### src/rtl/stride_cnt_pkg.sv
// Shared types and helpers for the stride address counter.
// The STRIDE_CNT_DOWN_EN macro enables down counting in the counter files.
package stride_cnt_pkg;

    typedef enum logic [1:0] {
        IDLE = 2'd0,
        RUN  = 2'd1,
        DONE = 2'd2
    } stride_state_t;

    // Width of the pass counter: it must be able to hold the value PASSES.
    function automatic int pass_w(input int passes);
        return $clog2(passes + 1);
    endfunction

endpackage

### src/rtl/stride_next.sv
// Combinational next-address and wrap-flag calculation for the stride counter.
// With STRIDE_CNT_DOWN_EN defined, a dir input selects down counting.
module stride_next #(
    parameter int WIDTH     = 10,
    parameter int STEP      = 2,
    parameter int START_VAL = 0,
    parameter int LIMIT     = 1022
) (
    input  logic [WIDTH-1:0] count,
`ifdef STRIDE_CNT_DOWN_EN
    input  logic             dir,
`endif
    output logic [WIDTH-1:0] nxt,
    output logic             wrap
);

    localparam logic [WIDTH:0]   STEP_X  = (WIDTH+1)'(STEP);
    localparam logic [WIDTH:0]   LIMIT_X = (WIDTH+1)'(LIMIT);
    localparam logic [WIDTH-1:0] START_N = WIDTH'(START_VAL);
    localparam logic [WIDTH-1:0] LIMIT_N = WIDTH'(LIMIT);
`ifdef STRIDE_CNT_DOWN_EN
    localparam logic [WIDTH:0]   START_X = (WIDTH+1)'(START_VAL);
    localparam logic [WIDTH-1:0] STEP_N  = WIDTH'(STEP);
`endif

    // Sum is one bit wider so values loaded above LIMIT cannot alias back below it.
    logic [WIDTH:0] sum;
    assign sum = {1'b0, count} + STEP_X;

    // Pick the advanced value, or the wrap target when the stride leaves the legal range.
    always_comb begin
        nxt  = sum[WIDTH-1:0];
        wrap = 1'b0;
        if (sum > LIMIT_X) begin
            nxt  = START_N;
            wrap = 1'b1;
        end
`ifdef STRIDE_CNT_DOWN_EN
        if (dir) begin
            // Compare in WIDTH+1 bits so START_VAL+STEP never overflows.
            if ({1'b0, count} < START_X + STEP_X) begin
                nxt  = LIMIT_N;
                wrap = 1'b1;
            end else begin
                nxt  = count - STEP_N;
                wrap = 1'b0;
            end
        end
`endif
    end

endmodule

### src/rtl/stride_addr_counter.sv
// Run-controlled stride address counter for the NB-LDPC message memories.
// Defining STRIDE_CNT_DOWN_EN adds a dir input (0=up, 1=down).
module stride_addr_counter
    import stride_cnt_pkg::*;
#(
    parameter int WIDTH     = 10,
    parameter int STEP      = 2,
    parameter int START_VAL = 0,
    parameter int LIMIT     = 1022,
    parameter int PASSES    = 1,
    localparam int PW       = pass_w(PASSES)
) (
    input  logic             clk,
    input  logic             reset,
    input  logic             start,
    input  logic             stop,
    input  logic             enable,
    input  logic             load,
    input  logic [WIDTH-1:0] load_val,
`ifdef STRIDE_CNT_DOWN_EN
    input  logic             dir,
`endif
    output logic [WIDTH-1:0] count,
    output logic             tc,
    output logic [PW-1:0]    pass,
    output logic             busy,
    output logic             done
);

    localparam logic [WIDTH-1:0] START_N  = WIDTH'(START_VAL);
    localparam logic [PW-1:0]    PASSES_N = PW'(PASSES);

    stride_state_t    state;
    logic [WIDTH-1:0] nxt;
    logic             wrap;
    logic [PW-1:0]    pass_inc;

    assign pass_inc = pass + 1'b1;

    stride_next #(
        .WIDTH     (WIDTH),
        .STEP      (STEP),
        .START_VAL (START_VAL),
        .LIMIT     (LIMIT)
    ) u_next (
        .count (count),
`ifdef STRIDE_CNT_DOWN_EN
        .dir   (dir),
`endif
        .nxt   (nxt),
        .wrap  (wrap)
    );

    // Run-control FSM with registered outputs; stop > start > load > enable.
    always_ff @(posedge clk or negedge reset) begin
        if (!reset) begin
            state <= IDLE;
            count <= START_N;
            tc    <= 1'b0;
            pass  <= '0;
            busy  <= 1'b0;
            done  <= 1'b0;
        end else begin
            tc <= 1'b0;
            if (stop) begin
                state <= IDLE;
                count <= START_N;
                pass  <= '0;
                busy  <= 1'b0;
                done  <= 1'b0;
            end else if (start) begin
                state <= RUN;
                count <= START_N;
                pass  <= '0;
                busy  <= 1'b1;
                done  <= 1'b0;
            end else if (load) begin
                count <= load_val;
            end else if (enable && state == RUN) begin
                count <= nxt;
                if (wrap) begin
                    tc   <= 1'b1;
                    pass <= pass_inc;
                    if (pass_inc == PASSES_N) begin
                        state <= DONE;
                        busy  <= 1'b0;
                        done  <= 1'b1;
                    end
                end
            end
        end
    end

endmodule

### config.mk
export PLATFORM = ihp-sg13g2
export DESIGN_NAME = stride_addr_counter
export DESIGN_NICKNAME = d
export VERILOG_FILES = /design/src/rtl/stride_cnt_pkg.sv /design/src/rtl/stride_next.sv /design/src/rtl/stride_addr_counter.sv
export SDC_FILE = /design/constraint.sdc
export NUM_CORES = 1
export LEC_CHECK = 0
export ABC_AREA = 0
export BUFFER_PORTS_ARGS = -buffer_cell sg13g2_buf_2
export CORE_AREA = 30 30 93 96
export CTS_BUF_LIST = sg13g2_buf_8
export DETAILED_ROUTE_END_ITERATION = 10
export DIE_AREA = 0 0 123 126
export GPL_ROUTABILITY_DRIVEN = 0
export GPL_TIMING_DRIVEN = 0
export PLACE_DENSITY = 0.74
export SLEW_MARGIN = 40
export SYNTH_ARGS = -nofsm -noshare
export SYNTH_HDL_FRONTEND = slang
export SYNTH_SLANG_ARGS = --single-unit
### constraint.sdc
create_clock -name clk -period 2.05 [get_ports clk]
set_input_delay 0.3075 -clock clk [delete_from_list [all_inputs] [get_ports clk]]
set_output_delay 0.3075 -clock clk [all_outputs]
set_load 0.03 [all_outputs]
### ihp-sg13g2_excerpts/config.mk
# Excerpt of ihp-sg13g2/config.mk
# The design's config.mk overrides what is set with ?=.
export DONT_USE_CELLS += \
sg13g2_lgcp_1 \
sg13g2_sighold \
sg13g2_slgcp_1 \
sg13g2_dfrbp_2
export IO_PLACER_V ?= Metal2
export IO_PLACER_H ?= Metal3
export CORE_MARGIN ?= 17.5
export PLACE_DENSITY ?= 0.65
export MIN_ROUTING_LAYER    ?= Metal2
export MAX_ROUTING_LAYER    ?= Metal5
### ihp-sg13g2_excerpts/tech.lef
# Excerpt of ihp-sg13g2/lef/sg13g2_tech.lef
LAYER Metal2
  TYPE ROUTING ;
  DIRECTION VERTICAL ;
  PITCH 0.48 ;
  WIDTH 0.20 ;
END Metal2
LAYER Metal3
  TYPE ROUTING ;
  DIRECTION HORIZONTAL ;
  PITCH 0.42 ;
  WIDTH 0.20 ;
END Metal3
LAYER Metal4
  TYPE ROUTING ;
  DIRECTION VERTICAL ;
  PITCH 0.48 ;
  WIDTH 0.20 ;
END Metal4
LAYER Metal5
  TYPE ROUTING ;
  DIRECTION HORIZONTAL ;
  PITCH 0.42 ;
  WIDTH 0.20 ;
END Metal5
# Excerpt of ihp-sg13g2/lef/sg13g2_stdcell.lef
SITE CoreSite
  CLASS CORE ;
  SIZE 0.48 BY 3.78 ;
END CoreSite
### ihp-sg13g2_excerpts/setRC.tcl
# Excerpt of ihp-sg13g2/setRC.tcl
# kohm/um and pF/um, for estimates until the routed wires are extracted.
set_layer_rc -layer Metal2 -resistance 2.53519E-03 -capacitance 1.69121E-04
set_layer_rc -layer Metal3 -resistance 1.54329E-03 -capacitance 1.82832E-04
set_layer_rc -layer Metal4 -resistance 6.31424E-04 -capacitance 1.66454E-04
set_layer_rc -layer Metal5 -resistance 6.84051E-04 -capacitance 8.57431E-05
set_wire_rc -signal -resistance 2.07259E-03 -capacitance 1.73072E-04
set_wire_rc -clock -resistance 2.48603E-03 -capacitance 1.44812E-04
### ihp-sg13g2_excerpts/cells.lib
/* An excerpt, not the whole library; the values are those that the flow read. It holds, for a
   selection of cell families, the type with the most instances after synthesis (run 1). Some cells
   of the worst setup path after layout (run 1) are included. Delay tables are given for some arcs
   of that path. Where several tables fit an arc's edges, the slowest sets its delay; tables that
   set no delay on this path are left out. The other tables are samples, cut to their first index
   points. Other cells, attributes and tables are omitted. */
/* ihp-sg13g2/lib/sg13g2_stdcell_typ_1p20V_25C.lib */
library (sg13g2_stdcell_typ_1p20V_25C) {
  delay_model : table_lookup;
  capacitive_load_unit (1,pf);
  leakage_power_unit : "1pW";
  time_unit : "1ns";
  voltage_unit : "1V";
  nom_temperature : 25;
  nom_voltage : 1.2;
  operating_conditions (sg13g2_stdcell_typ_1p20V_25C) {
    process : 1;
    temperature : 25;
    voltage : 1.2;
  }
  lu_table_template (TIMING_DELAY_7x7ds1) {
    variable_1 : input_net_transition;
    variable_2 : total_output_net_capacitance;
  }
  power_lut_template (passive_POWER_7x1ds1) {
    variable_1 : input_transition_time;
  }
  cell (sg13g2_a21oi_1) {
    area : 9.072;
    cell_leakage_power : 114.477;
    pin (Y) {
      direction : "output";
      function : "!((A1*A2)+B1)";
      max_capacitance : 0.3;
      timing () {
        related_pin : "B1";
        timing_sense : negative_unate;
        timing_type : combinational;
        when : "(A1 * !A2)";
        cell_fall (TIMING_DELAY_7x7ds1) {
          index_1 ("0.0186, 0.0966, 0.174, 0.3294, 0.6408, 1.263, 2.5074");
          index_2 ("0.001, 0.0234, 0.039, 0.0648, 0.108, 0.18, 0.3");
          values ( \
            "0.0222611, 0.0743531, 0.10908, 0.166455, 0.262454, 0.422416, 0.68893", \
            "0.0440485, 0.120523, 0.158282, 0.216673, 0.31273, 0.47274, 0.739557", \
            "0.0556424, 0.155019, 0.199287, 0.263072, 0.361697, 0.521813, 0.78804", \
            "0.0705636, 0.206756, 0.263456, 0.340963, 0.451861, 0.618426, 0.885465", \
            "0.0902977, 0.282609, 0.35997, 0.462048, 0.600134, 0.793414, 1.07854", \
            "0.11463, 0.387467, 0.498386, 0.638619, 0.826027, 1.07259, 1.41312", \
            "0.142128, 0.521548, 0.682962, 0.887897, 1.14802, 1.48885, 1.93339" \
          );
        }
      }
    }
    pin (A1) {
      direction : "input";
      capacitance : 0.00301392;
      rise_capacitance : 0.00298592;
      fall_capacitance : 0.00304192;
    }
    pin (A2) {
      direction : "input";
      capacitance : 0.00304949;
      rise_capacitance : 0.00309582;
      fall_capacitance : 0.00300316;
    }
    pin (B1) {
      direction : "input";
      capacitance : 0.00287829;
      rise_capacitance : 0.0029488;
      fall_capacitance : 0.00280779;
    }
  }
  cell (sg13g2_buf_2) {
    area : 9.072;
    pin (X) {
      direction : "output";
      function : "A";
      max_capacitance : 0.6;
      timing () {
        related_pin : "A";
        timing_sense : positive_unate;
        timing_type : combinational;
        cell_fall (TIMING_DELAY_7x7ds1) {
          index_1 ("0.0186, 0.0966, 0.174, 0.3294, 0.6408, 1.263, 2.5074");
          index_2 ("0.001, 0.0468, 0.078, 0.1296, 0.216, 0.36, 0.6");
          values ( \
            "0.0610477, 0.122568, 0.157706, 0.215185, 0.311077, 0.470558, 0.736255", \
            "0.0973287, 0.160149, 0.195372, 0.252816, 0.348678, 0.508213, 0.773823", \
            "0.121182, 0.185907, 0.221283, 0.278717, 0.374545, 0.533945, 0.799671", \
            "0.154834, 0.224317, 0.259635, 0.317004, 0.4127, 0.572011, 0.837483", \
            "0.200369, 0.278554, 0.314848, 0.371552, 0.466412, 0.625818, 0.890958", \
            "0.25536, 0.348347, 0.386094, 0.442896, 0.537948, 0.696205, 0.961124", \
            "0.323575, 0.436744, 0.478766, 0.539276, 0.635419, 0.794093, 1.05872" \
          );
        }
      }
    }
    pin (A) {
      direction : "input";
      capacitance : 0.00261926;
      rise_capacitance : 0.002663;
      fall_capacitance : 0.00257552;
    }
  }
  cell (sg13g2_dfrbpq_1) {
    area : 48.9888;
    cell_leakage_power : 510.516;
    pin (Q) {
      direction : "output";
      function : "IQ";
      max_capacitance : 0.3;
    }
    pin (CLK) {
      direction : "input";
      capacitance : 0.00276968;
      rise_capacitance : 0.00296935;
      fall_capacitance : 0.00253673;
      internal_power () {
        rise_power (passive_POWER_7x1ds1) {
          index_1 ("0.0186, 0.0966");
          values ( \
            "0.0110468, 0.0106605" \
          );
        }
      }
    }
    pin (D) {
      direction : "input";
      capacitance : 0.00141962;
      rise_capacitance : 0.00140953;
      fall_capacitance : 0.00142972;
    }
    pin (RESET_B) {
      direction : "input";
      capacitance : 0.00508666;
      rise_capacitance : 0.00509659;
      fall_capacitance : 0.00507838;
    }
    ff (IQ,IQN) {
      clear : "RESET_B'";
      clocked_on : "CLK";
      next_state : "D";
    }
  }
  cell (sg13g2_nand2_1) {
    area : 7.2576;
    cell_leakage_power : 81.2456;
    pin (Y) {
      direction : "output";
      function : "!(A*B)";
      max_capacitance : 0.3;
    }
    pin (A) {
      direction : "input";
      capacitance : 0.00288593;
      rise_capacitance : 0.00292764;
      fall_capacitance : 0.00284422;
    }
    pin (B) {
      direction : "input";
      capacitance : 0.00297812;
      rise_capacitance : 0.00309603;
      fall_capacitance : 0.0028602;
    }
  }
  cell (sg13g2_o21ai_1) {
    area : 9.072;
    cell_leakage_power : 126.64;
    pin (Y) {
      direction : "output";
      function : "!((A1+A2)*B1)";
      max_capacitance : 0.3;
    }
    pin (A1) {
      direction : "input";
      capacitance : 0.00337155;
      rise_capacitance : 0.00346418;
      fall_capacitance : 0.00327892;
    }
    pin (A2) {
      direction : "input";
      capacitance : 0.0033406;
      rise_capacitance : 0.00352754;
      fall_capacitance : 0.00315366;
    }
    pin (B1) {
      direction : "input";
      capacitance : 0.00320963;
      rise_capacitance : 0.00329962;
      fall_capacitance : 0.00311964;
    }
  }
}
# Word level (Yosys, flattened, before mapping)
# Index checks and enable logic that the tools add are counted.
dict set report totals {
  mem_bits_ro 0
  mem_count 0
  output_inout_bits 14
  mem_bits_rw 0
  inputBits 16
  word_cells 52
  latch_bits 0
  register_bits 16
}
dict set report op_classes {
  div 0
  bitwise 0
  n_lt_le_gt_ge 1
  n_mul 0
  n_reduce_logical 7
  n_addsub 2
  n_shift 0
  n_mux 34
  eq_ne 2
}
# cell count
set ops {}
lappend ops {{two-way mux 10 bit} 5}
lappend ops {{two-way mux 1 bit} 23}
lappend ops {{two-way mux 2 bit} 6}
lappend ops {{adder 10 x 2 -> 11 bit, second input constant} 1}
lappend ops {{greater-than comparator 11 x 10 -> 1 bit, second input constant} 1}
lappend ops {{nonzero test 3 bit} 3}
lappend ops {{AND reduction 4 bit} 1}
lappend ops {{nonzero test 4 bit} 1}
lappend ops {{!= test 3 bit, second input constant} 1}
lappend ops {{AND reduction 3 bit} 1}
lappend ops {{equality test 2 x 1 -> 1 bit, second input constant} 1}
lappend ops {{adder 1 bit, second input constant} 1}
lappend ops {{logical AND 1 bit} 1}

# Logic depth before layout (Yosys ltp)
# Gate-level depths: netlist (run 1).
dict set report depth {
  word_depth 8
  ltp_mapped 6
}

# By module
# A second synthesis (run 1) with hierarchy kept.
dict set report hier_totals {
  hier_cells 106
  hier_area_um2 1623.9
}
# mod n_inst area_each_um2 cells_each
set by_module_without_submodules {}
lappend by_module_without_submodules {stride_addr_counter 1 1299.1 72}
lappend by_module_without_submodules {stride_next 1 324.8 34}

# Least setup slack after synthesis (run 1)
# Ideal clock, no wire load.
dict set report synth_timing {
  kind {register to register}
  startpoint {reg count[4]}
  endpoint {reg state[0]}
  path_stages_with_launch 6
  synth_period_minus_slack_ps 1122
  slack_ps 928
  required_time_ps 1932
  t_arrival_ps 1005
  n_path_buf 0
  cell_sequence {dfrbpq_1 nand4_1 or4_1 or4_1 a21oi_1 nor2_1}
}
dict set report synth_via {
  elab_chain_cells 5
}
# item line
set synth_lines {}
lappend synth_lines {{start: declaration} stride_addr_counter.sv:23} ;# output logic [WIDTH-1:0] count,
lappend synth_lines {{start signal: assignment} stride_addr_counter.sv:78} ;# count <= load_val;
lappend synth_lines {{start signal: assignment} stride_addr_counter.sv:80} ;# count <= nxt;
lappend synth_lines {{adder 10 x 2 -> 11 bit} stride_next.sv:28} ;# assign sum = {1'b0, count} + STEP_X;
lappend synth_lines {{greater-than comparator 11 x 10 -> 1 bit} stride_next.sv:34} ;# if (sum > LIMIT_X) begin
lappend synth_lines {{two-way mux 1 bit} stride_next.sv:34}
lappend synth_lines {{nonzero test 3 bit (no line)} -}
lappend synth_lines {{AND reduction 4 bit (no line)} -}
lappend synth_lines {{end signal: assignment} stride_addr_counter.sv:57} ;# state <= IDLE;
lappend synth_lines {{end signal: assignment} stride_addr_counter.sv:66} ;# state <= IDLE;
lappend synth_lines {{end signal: assignment} stride_addr_counter.sv:72} ;# state <= RUN;
lappend synth_lines {{end: declaration} stride_addr_counter.sv:33} ;# stride_state_t state;
# No other way between the ends.
# A chain may end at the register's enable or synchronous reset.

# Worst setup path in the final report (run 1)
dict set report layout_timing {
  startpoint {in load}
  endpoint {reg count[2]}
}
dict set report layout_via {
  elab_chain_cells 3
  elab_cells_between_ends 4
  classes_between {mux (3); reduce/logical (1)}
}
# item line
set layout_lines {}
lappend layout_lines {{start: declaration} stride_addr_counter.sv:18} ;# input logic load,
lappend layout_lines {{two-way mux 10 bit} stride_addr_counter.sv:77} ;# end else if (load) begin
lappend layout_lines {{two-way mux 10 bit} stride_addr_counter.sv:71} ;# end else if (start) begin
lappend layout_lines {{two-way mux 10 bit} stride_addr_counter.sv:65} ;# if (stop) begin
# Parallel ways exist; a longest one is shown, timed or not.

# Cells and area after synthesis (run 1), for the excerpt's cell types
# lib_cell count total_area_um2
set synth_cell_usage {}
lappend synth_cell_usage {dfrbpq_1 14 685.8}
lappend synth_cell_usage {a21oi_1 8 72.6}
lappend synth_cell_usage {o21ai_1 8 72.6}
lappend synth_cell_usage {nand2_1 8 58.1}
lappend synth_cell_usage {buf_2 1 9.1}
lappend synth_cell_usage {{other types (20)} 60 595.0}
lappend synth_cell_usage {total 99 1493.1}

# Worst setup path after layout (run 1), arc by arc
# Loads are pin plus wire capacitance. Wire resistance can move a delay away from a plain table lookup.
dict set report layout_path_start {
  kind {input to register}
  input_arrival_ns 0.3075
}
# lib_cell pins edges input_wire_delay_ns input_transition_ns load_cap_pF arc_delay_ns out_arrival_ns
set layout_arcs {}
lappend layout_arcs {buf_2 {A to X} {fall to fall} 0.0000 0.0001 0.0245 0.0836 0.3912}
lappend layout_arcs {nor3_1 {A to Y} {fall to rise} 0.0002 0.0487 0.0181 0.2389 0.6304}
lappend layout_arcs {and2_1 {A to X} {rise to rise} 0.0002 0.2546 0.0034 0.1426 0.7732}
lappend layout_arcs {buf_1 {A to X} {rise to rise} 0.0000 0.0358 0.0258 0.1292 0.9025}
lappend layout_arcs {buf_2 {A to X} {rise to rise} 0.0002 0.1110 0.0134 0.1172 1.0199}
lappend layout_arcs {buf_1 {A to X} {rise to rise} 0.0001 0.0409 0.0360 0.1599 1.1799}
lappend layout_arcs {a21oi_1 {B1 to Y} {rise to fall} 0.0003 0.1519 0.0055 0.0708 1.2510}
lappend layout_arcs {o21ai_1 {A2 to Y} {fall to rise} 0.0000 0.0665 0.0037 0.0960 1.3470}
dict set report layout_path_end {
  t_arrival_ns 1.3470
  required_time_ns 2.0456
  slack_ns 0.6986
}

==> results of run 1 <==
## logic make-up (layout without fill, tap and decap cells)
| kind of cell | Yosys count | after routing | share of synthesized area [%] |
|---|---|---|---|
| AND/OR/NAND/NOR | 50 | 50 | 32.4 |
| buffers and inverters | 12 | 50 | 6.08 |
| AO/OA/AOI/OAI | 23 | 23 | 15.5 |
| flip-flops | 14 | 14 | 45.9 |
## metal layers
layer	global-route usage, %	share of wire (%)	wire length [um]	vias to the layer above
Metal3	4.75	41	1540	47
Metal4	0	5.9	222	0
Metal2	8.87	53	2000	381
Metal1	-	-	-	451
Metal5	0	0	0	-
## worst max-delay path: stages
cell	delay, ns
buf_2	0.08
nor3_1	0.24
and2_1	0.14
buf_1	0.13
buf_2	0.12
buf_1	0.16
a21oi_1	0.07
o21ai_1	0.10
## power breakdown
group | internal, mW | switching [mW]
Clock | 0.108 | 0.0588
Combinational | 0.0237 | 0.0350
Sequential | 0.381 | 0.00771
## layout make-up
class / instances / area (um^2)
fill: 252 / 2140
multi-input combinational: 73 / 717
sequential: 14 / 686
timing repair buffer: 35 / 307
clock buffer: 3 / 70.8
buffer: 4 / 47.2
inverter: 8 / 43.5
## worst min path at each step
stage / endpoint / slack [ns] / depth (start not counted)
final: state[0] / 0.32 / 2
after global routing: state[0] / 0.32 / 2
after CTS: state[0] / 0.31 / 2
after detailed placement: state[0] / 0.31 / 2
after global placement: done / 0.29 / 2
after floorplan: state[0] / 0.36 / 1
## placed cells by master (no fill, tap or decap), drive strengths merged
cell and instances:
or4 2, nand3 6, nor2 7, or2 4, buf 42, nor4 5, nand4 4, inv 8
nand3b 1, and4 2, nand2b 1, or3 3, nor3 6, a22oi 4, o21ai 8, and2 1
a221oi 2, nand2 8, a21oi 9, dfrbpq 14
## sequential cells by signal (all words and copies together), names as in the netlist
name / cells
state: 1
done: 1
pass: 1
tc: 1
count: 10
==> run_results.csv, run 1 <==
group,metric,value,unit
floorplan,n_tap_cell,0,
worst_setup_path,crit_end,"count[2]",
clock_tree,clockBufferDepth,2,
min_path,hp-start,"stop",
worst_setup_path,required,2.05,ns
route,first_pass_iters,4,
clock_tree,clock_latency,0.13,ns
floorplan,die_w,123,um
yosys,ys_ff_latch,14,
yosys,avgSynthCellArea,15.1,um^2
placement,port_buffers,29,
finish,final_core_util,46.7,%
sta,slew_headroom,89.8,%
grt,grt_max_degree,9,
worst_setup_path,crit_fanout,8,
finish,final_nets,155,
sta,slew_viol_final,0,
yosys,synth.top_cell.area_share,45.9,%
sta,fin_tns_setup,0,ns
flow_run,maxCapViolations,0,
yosys,yosysWarnings,1,
route,wl_per_cell,27.4,um
route,num_vias,879,
clock_tree,htree_levels,1,
yosys,synth-main-ff-cell,"dfrbpq_1",
clock_tree,cts_root_buf,"buf_8",
grt,grt_overflow,0,
pwr,total_power,614,uW
grt,antenna_found_initial,0,
worst_setup_path,worstSetupPathType,"input port to register",
yosys,yosysMostFrequentCell,"dfrbpq_1",
outcome,outcome,"finished, final reports clean",
worst_setup_path,r2r_cells,7,
pwr,power_leakage,141,nW
finish,diodes,0,
sta,worstMarginPinSlew,0.255,ns
worst_setup_path,r2r_end,"count[9]",
route,vias_per_cell,6.42,
sta,fin_hold_ws,0.317,ns
min_path,timing.hold.worst.class,"input port to register",
placement,place_worst_setup_slack,0.578,ns
route,drc,0,
clock_tree,cts_sinks,14,
route,drt-total-wl,3.76,mm
placement,place_hpwl,3.18,mm
floorplan,ios,30,
worst_setup_path,end_kind,"register",
yosys,ys_top_cells_by_count,"14 x dfrbpq_1, 8 x a21oi_1, 8 x inv_1, 8 x nand2_1, 8 x o21ai_1",
grt,grt_pass1_wl,5.58,mm
floorplan,rows,17,
placement,placed_cells,134,
finish,drive_above_1_share,27.0,%
sta,skew,0.000233,ns
clock_tree,cts_tree,"done",
pwr,vdd_drop_max,1.83,mV
finish,stdcell_area,1870,um^2
floorplan,die_y,126,um
yosys,synthDistinctLibCells,25,
worst_setup_path,r2r_slack,0.78,ns
finish,area_growth,25.3,%
clock_tree,hold_buffers,0,
worst_setup_path,crit_start,"load",
floorplan,start_util,37.2,%
worst_setup_path,crit_arrival,1.35,ns
sta,fmax,740,MHz
route,ant_nets,0,
floorplan,coreArea,4010,um^2
yosys,syn_area,1490,um^2
sta,setup_viol,0,
clock_tree,cts_buffers,3,
yosys,syn-num-nets,115,
yosys,ys_seq_area_share,45.9,%
sta,finalHoldViolations,0,
route,drtIter0Drc,69,
placement,place_area,1800,um^2
yosys,yosysTopAreaCell,"dfrbpq_1",
sta,min_period_over_period,65.9,%
yosys,synth_cells,99,
clock_tree,cts.clk_slew.worst_paths,0.03,ns
clock_tree,cts.repair.resized,0,
grt,grt_pass1_vias,820,
grt,globalRouteTotalUtil,3.27,%
clock_tree,postCtsSetupBuffers,0,
sta,drv_fanout,0,
sta,fin_crit,1.35,ns
pwr,cellPowerDensity,328,nW/um^2
worst_setup_path,r2r-start,"count[1]",
sta,rsz0062_at_grt,"false",
worst_setup_path,cp-start-kind,"input port",
floorplan,die-area,15500,um^2
yosys,synth.area.top_cells,"dfrbpq_1 46%, a21oi_1 4.9%, o21ai_1 4.9%",
sta,worst_slack,0.699,ns
finish,fin_cells,137,
No activity file was read; power rests on OpenSTA's default activity.
==> run 2, diff against run 1 <==
- PLACE_DENSITY: 0.74 -> 0.76
- clock period: 2.05 -> 1.1 ns (I/O delays scaled with it)
==> run 2 against run 1 <==
Effect of this change:
- the run now ends with negative setup slack unresolved
- critical path depth shrank 2
- design area grew 13%
- core utilization grew 6.2 points
- sequential share of layout area shrank 3.5 points
- sequential power grew 88%
- setup slack lost 0.71 ns
- routed wire length grew 20%
- register-to-register slack lost 0.79 ns
==> run_results.csv, run 2 (synthesis gave the netlist of run 1 again) <==
group,metric,value,unit
worst_setup_path,cp_slowest_cell,"or4_1",
sta,worst_slack,-0.0138,ns
clock_tree,hold_buffers,0,
pwr,swShare,18.1,%
pwr,vdd_drop_max,3.34,mV
floorplan,ios,30,
worst_setup_path,required,1.12,ns
worst_setup_path,r2r-start,"done",
finish,largest_register_ffs,10,
floorplan,n_tap_cell,0,
worst_setup_path,r2r_end,"state[0]",
clock_tree,clock_latency,0.13,ns
grt,globalRouteTotalUtil,3.58,%
route,drc,0,
sta,slew_headroom,90.4,%
pwr,cellPowerDensity,564,nW/um^2
floorplan,rows,17,
sta,fmax,898,MHz
pwr,p_int,977,uW
grt,antenna_found_initial,0,
worst_setup_path,cp-start-kind,"register",
sta,rsz0062_at_grt,"true",
finish,final_nets,173,
finish,multi_input_area,766,um^2
finish,mostFrequentLayoutCell,"buf_2",
route,vias_per_cell,6.65,
pwr,combPwrFrac,11.2,%
grt,grt_max_degree,9,
floorplan,die_w,123,um
worst_setup_path,r2r_slack,-0.01,ns
finish,area_growth,41.8,%
route,drt-total-wl,4.50,mm
sta,finalHoldViolations,0,
finish,drive_above_1_share,38.5,%
finish,final_core_util,52.8,%
route,num_vias,1038,
worst_setup_path,crit_start,"done",
outcome,outcome,"finished with violations",
worst_setup_path,cpMostUsedCell,"or4_1",
clock_tree,cts_buffers,3,
sta,worstMarginPinSlew,0.241,ns
sta,fin_crit,1.11,ns
placement,port_buffers,29,
clock_tree,cts_root_buf,"buf_8",
worst_setup_path,end_kind,"register",
sta,slew_viol_final,0,
worst_setup_path,crit_chain,"nand3b_1, buf_2, or4_1, or4_1, a21oi_2, nor2_1",
clock_tree,htree_levels,1,
sta,drv_fanout,0,
sta,skew,0.000667,ns
sta,setup_viol,2,
grt,grt_pass1_vias,852,
pwr,seqPwrFrac,61.1,%
finish,regMostFlops,"count",
worst_setup_path,worstSetupPathType,"register to register",
placement,place_worst_setup_slack,-0.234,ns
finish,ff_latch_area,702,um^2
route,ant_nets,0,
floorplan,die-area,15500,um^2
floorplan,start_util,37.2,%
route,first_pass_iters,4,
route,wl_per_cell,28.8,um
worst_setup_path,crit_end,"state[0]",
outcome,violations,"negative setup slack",
placement,place_hpwl,3.23,mm
floorplan,coreArea,4010,um^2
worst_setup_path,r2r_cells,6,
pwr,clkPwrFrac,27.7,%
pwr,switchingPower,217,uW
floorplan,die_y,126,um
grt,grt_overflow,0,
route,drtIter0Drc,75,
worst_setup_path,max_stage_delay,0.24,ns
sta,fin_hold_ws,0.186,ns
min_path,timing.hold.worst.class,"input port to register",
worst_setup_path,crit_arrival,1.13,ns
finish,diodes,0,
finish,final_cell_mix,"33 x buf_2, 20 x buf_1, 9 x inv_1, 9 x dfrbpq_2, 8 x o21ai_1",
clock_tree,cts_sinks,14,
worst_setup_path,crit_fanout,3,
clock_tree,cts.clk_slew.worst_paths,0.03,ns
flow_run,maxCapViolations,0,
clock_tree,cts_tree,"done",
finish,nFillCells,226,
pwr,power_leakage,133,nW
sta,min_period_over_period,101,%
clock_tree,clockBufferDepth,2,
grt,grt_pass1_wl,6.08,mm
## run 2: cell types whose count changed in the layout (fill, tap and decap cells not counted), moves of 2 or more
| cell | previous run | this run |
|---|---|---|
| buf_1 | 8 | 20 |
| dfrbpq_1 | 14 | 5 |
| dfrbpq_2 | 0 | 9 |
| buf_2 | 30 | 33 |
| nor3_1 | 6 | 3 |
| nor3_2 | 0 | 3 |
| a21oi_1 | 8 | 6 |
| a21oi_2 | 1 | 3 |
| buf_8 | 4 | 6 |
## run 2: metal layers
layer	up-vias	track usage (%)	wire length, um
Metal3	80	4.91	1730
Metal4	0	0	378
Metal5	-	0	0
Metal2	467	10.1	2390
Metal1	491	-	-
## run 2: power by group through the flow
| stage | combinational [mW] | clock [mW] | sequential [mW] |
|---|---|---|---|
| finish | 0.133 | 0.331 | 0.730 |
| global route | 0.143 | 0.345 | 0.731 |
| CTS | 0.119 | 0.333 | 0.729 |
| detailed placement | 0.111 | 0 | 0.734 |
| global placement | 0.104 | 0 | 0.733 |
| floorplan | 0.0380 | 0 | 0.748 |
## run 2: stage by stage
stage	power, mW	setup TNS (ns)	cells	instance area (um^2)
6_report	1.19	-0.0232	156	2120
5_1_grt	1.22	-0.433	156	2120
4_1_cts	1.18	0	144	1970
3_5_place_dp	0.845	-1.70	134	1810
3_3_place_gp	0.836	-0.436	128	1770
2_1_floorplan	0.786	0	99	1500
## run 2: what timing repair did
action | CTS | global route
pin swaps | 6 | 11
endpoints found under the setup margin | 11 | 12
setup buffers | 7 | 12
resized for setup | 11 | 11
hold endpoints to repair | 0 | 0
## run 2: area by class of cell
type | instances | area share, %
clock buffer | 3 | 3.34
buffer | 3 | 1.89
clock inverter | 1 | 0.257
multi-input combinational | 73 | 36.2
timing repair buffer | 54 | 23.1
inverter | 8 | 2.06
sequential | 14 | 33.2
## run 2: how the worst min path moves through the flow
stage               slack (ns)        to  from  depth (start not counted)
floorplan                 0.22  state[0]  stop                          1
global placement          0.29      done  done                          2
detailed placement        0.30      done  done                          2
CTS                       0.18  state[0]  stop                          2
global route              0.19  state[0]  stop                          2
finish                    0.19  state[0]  stop                          2
## run 2: critical path: cells and delay by family (launching register included)
kind | cells | cell delay (ns)
DFF | 1 | 0.19
and+or+nand+nor | 4 | 0.62
buffers and inverters | 1 | 0.11
AOI/OAI and AO/OA | 1 | 0.08
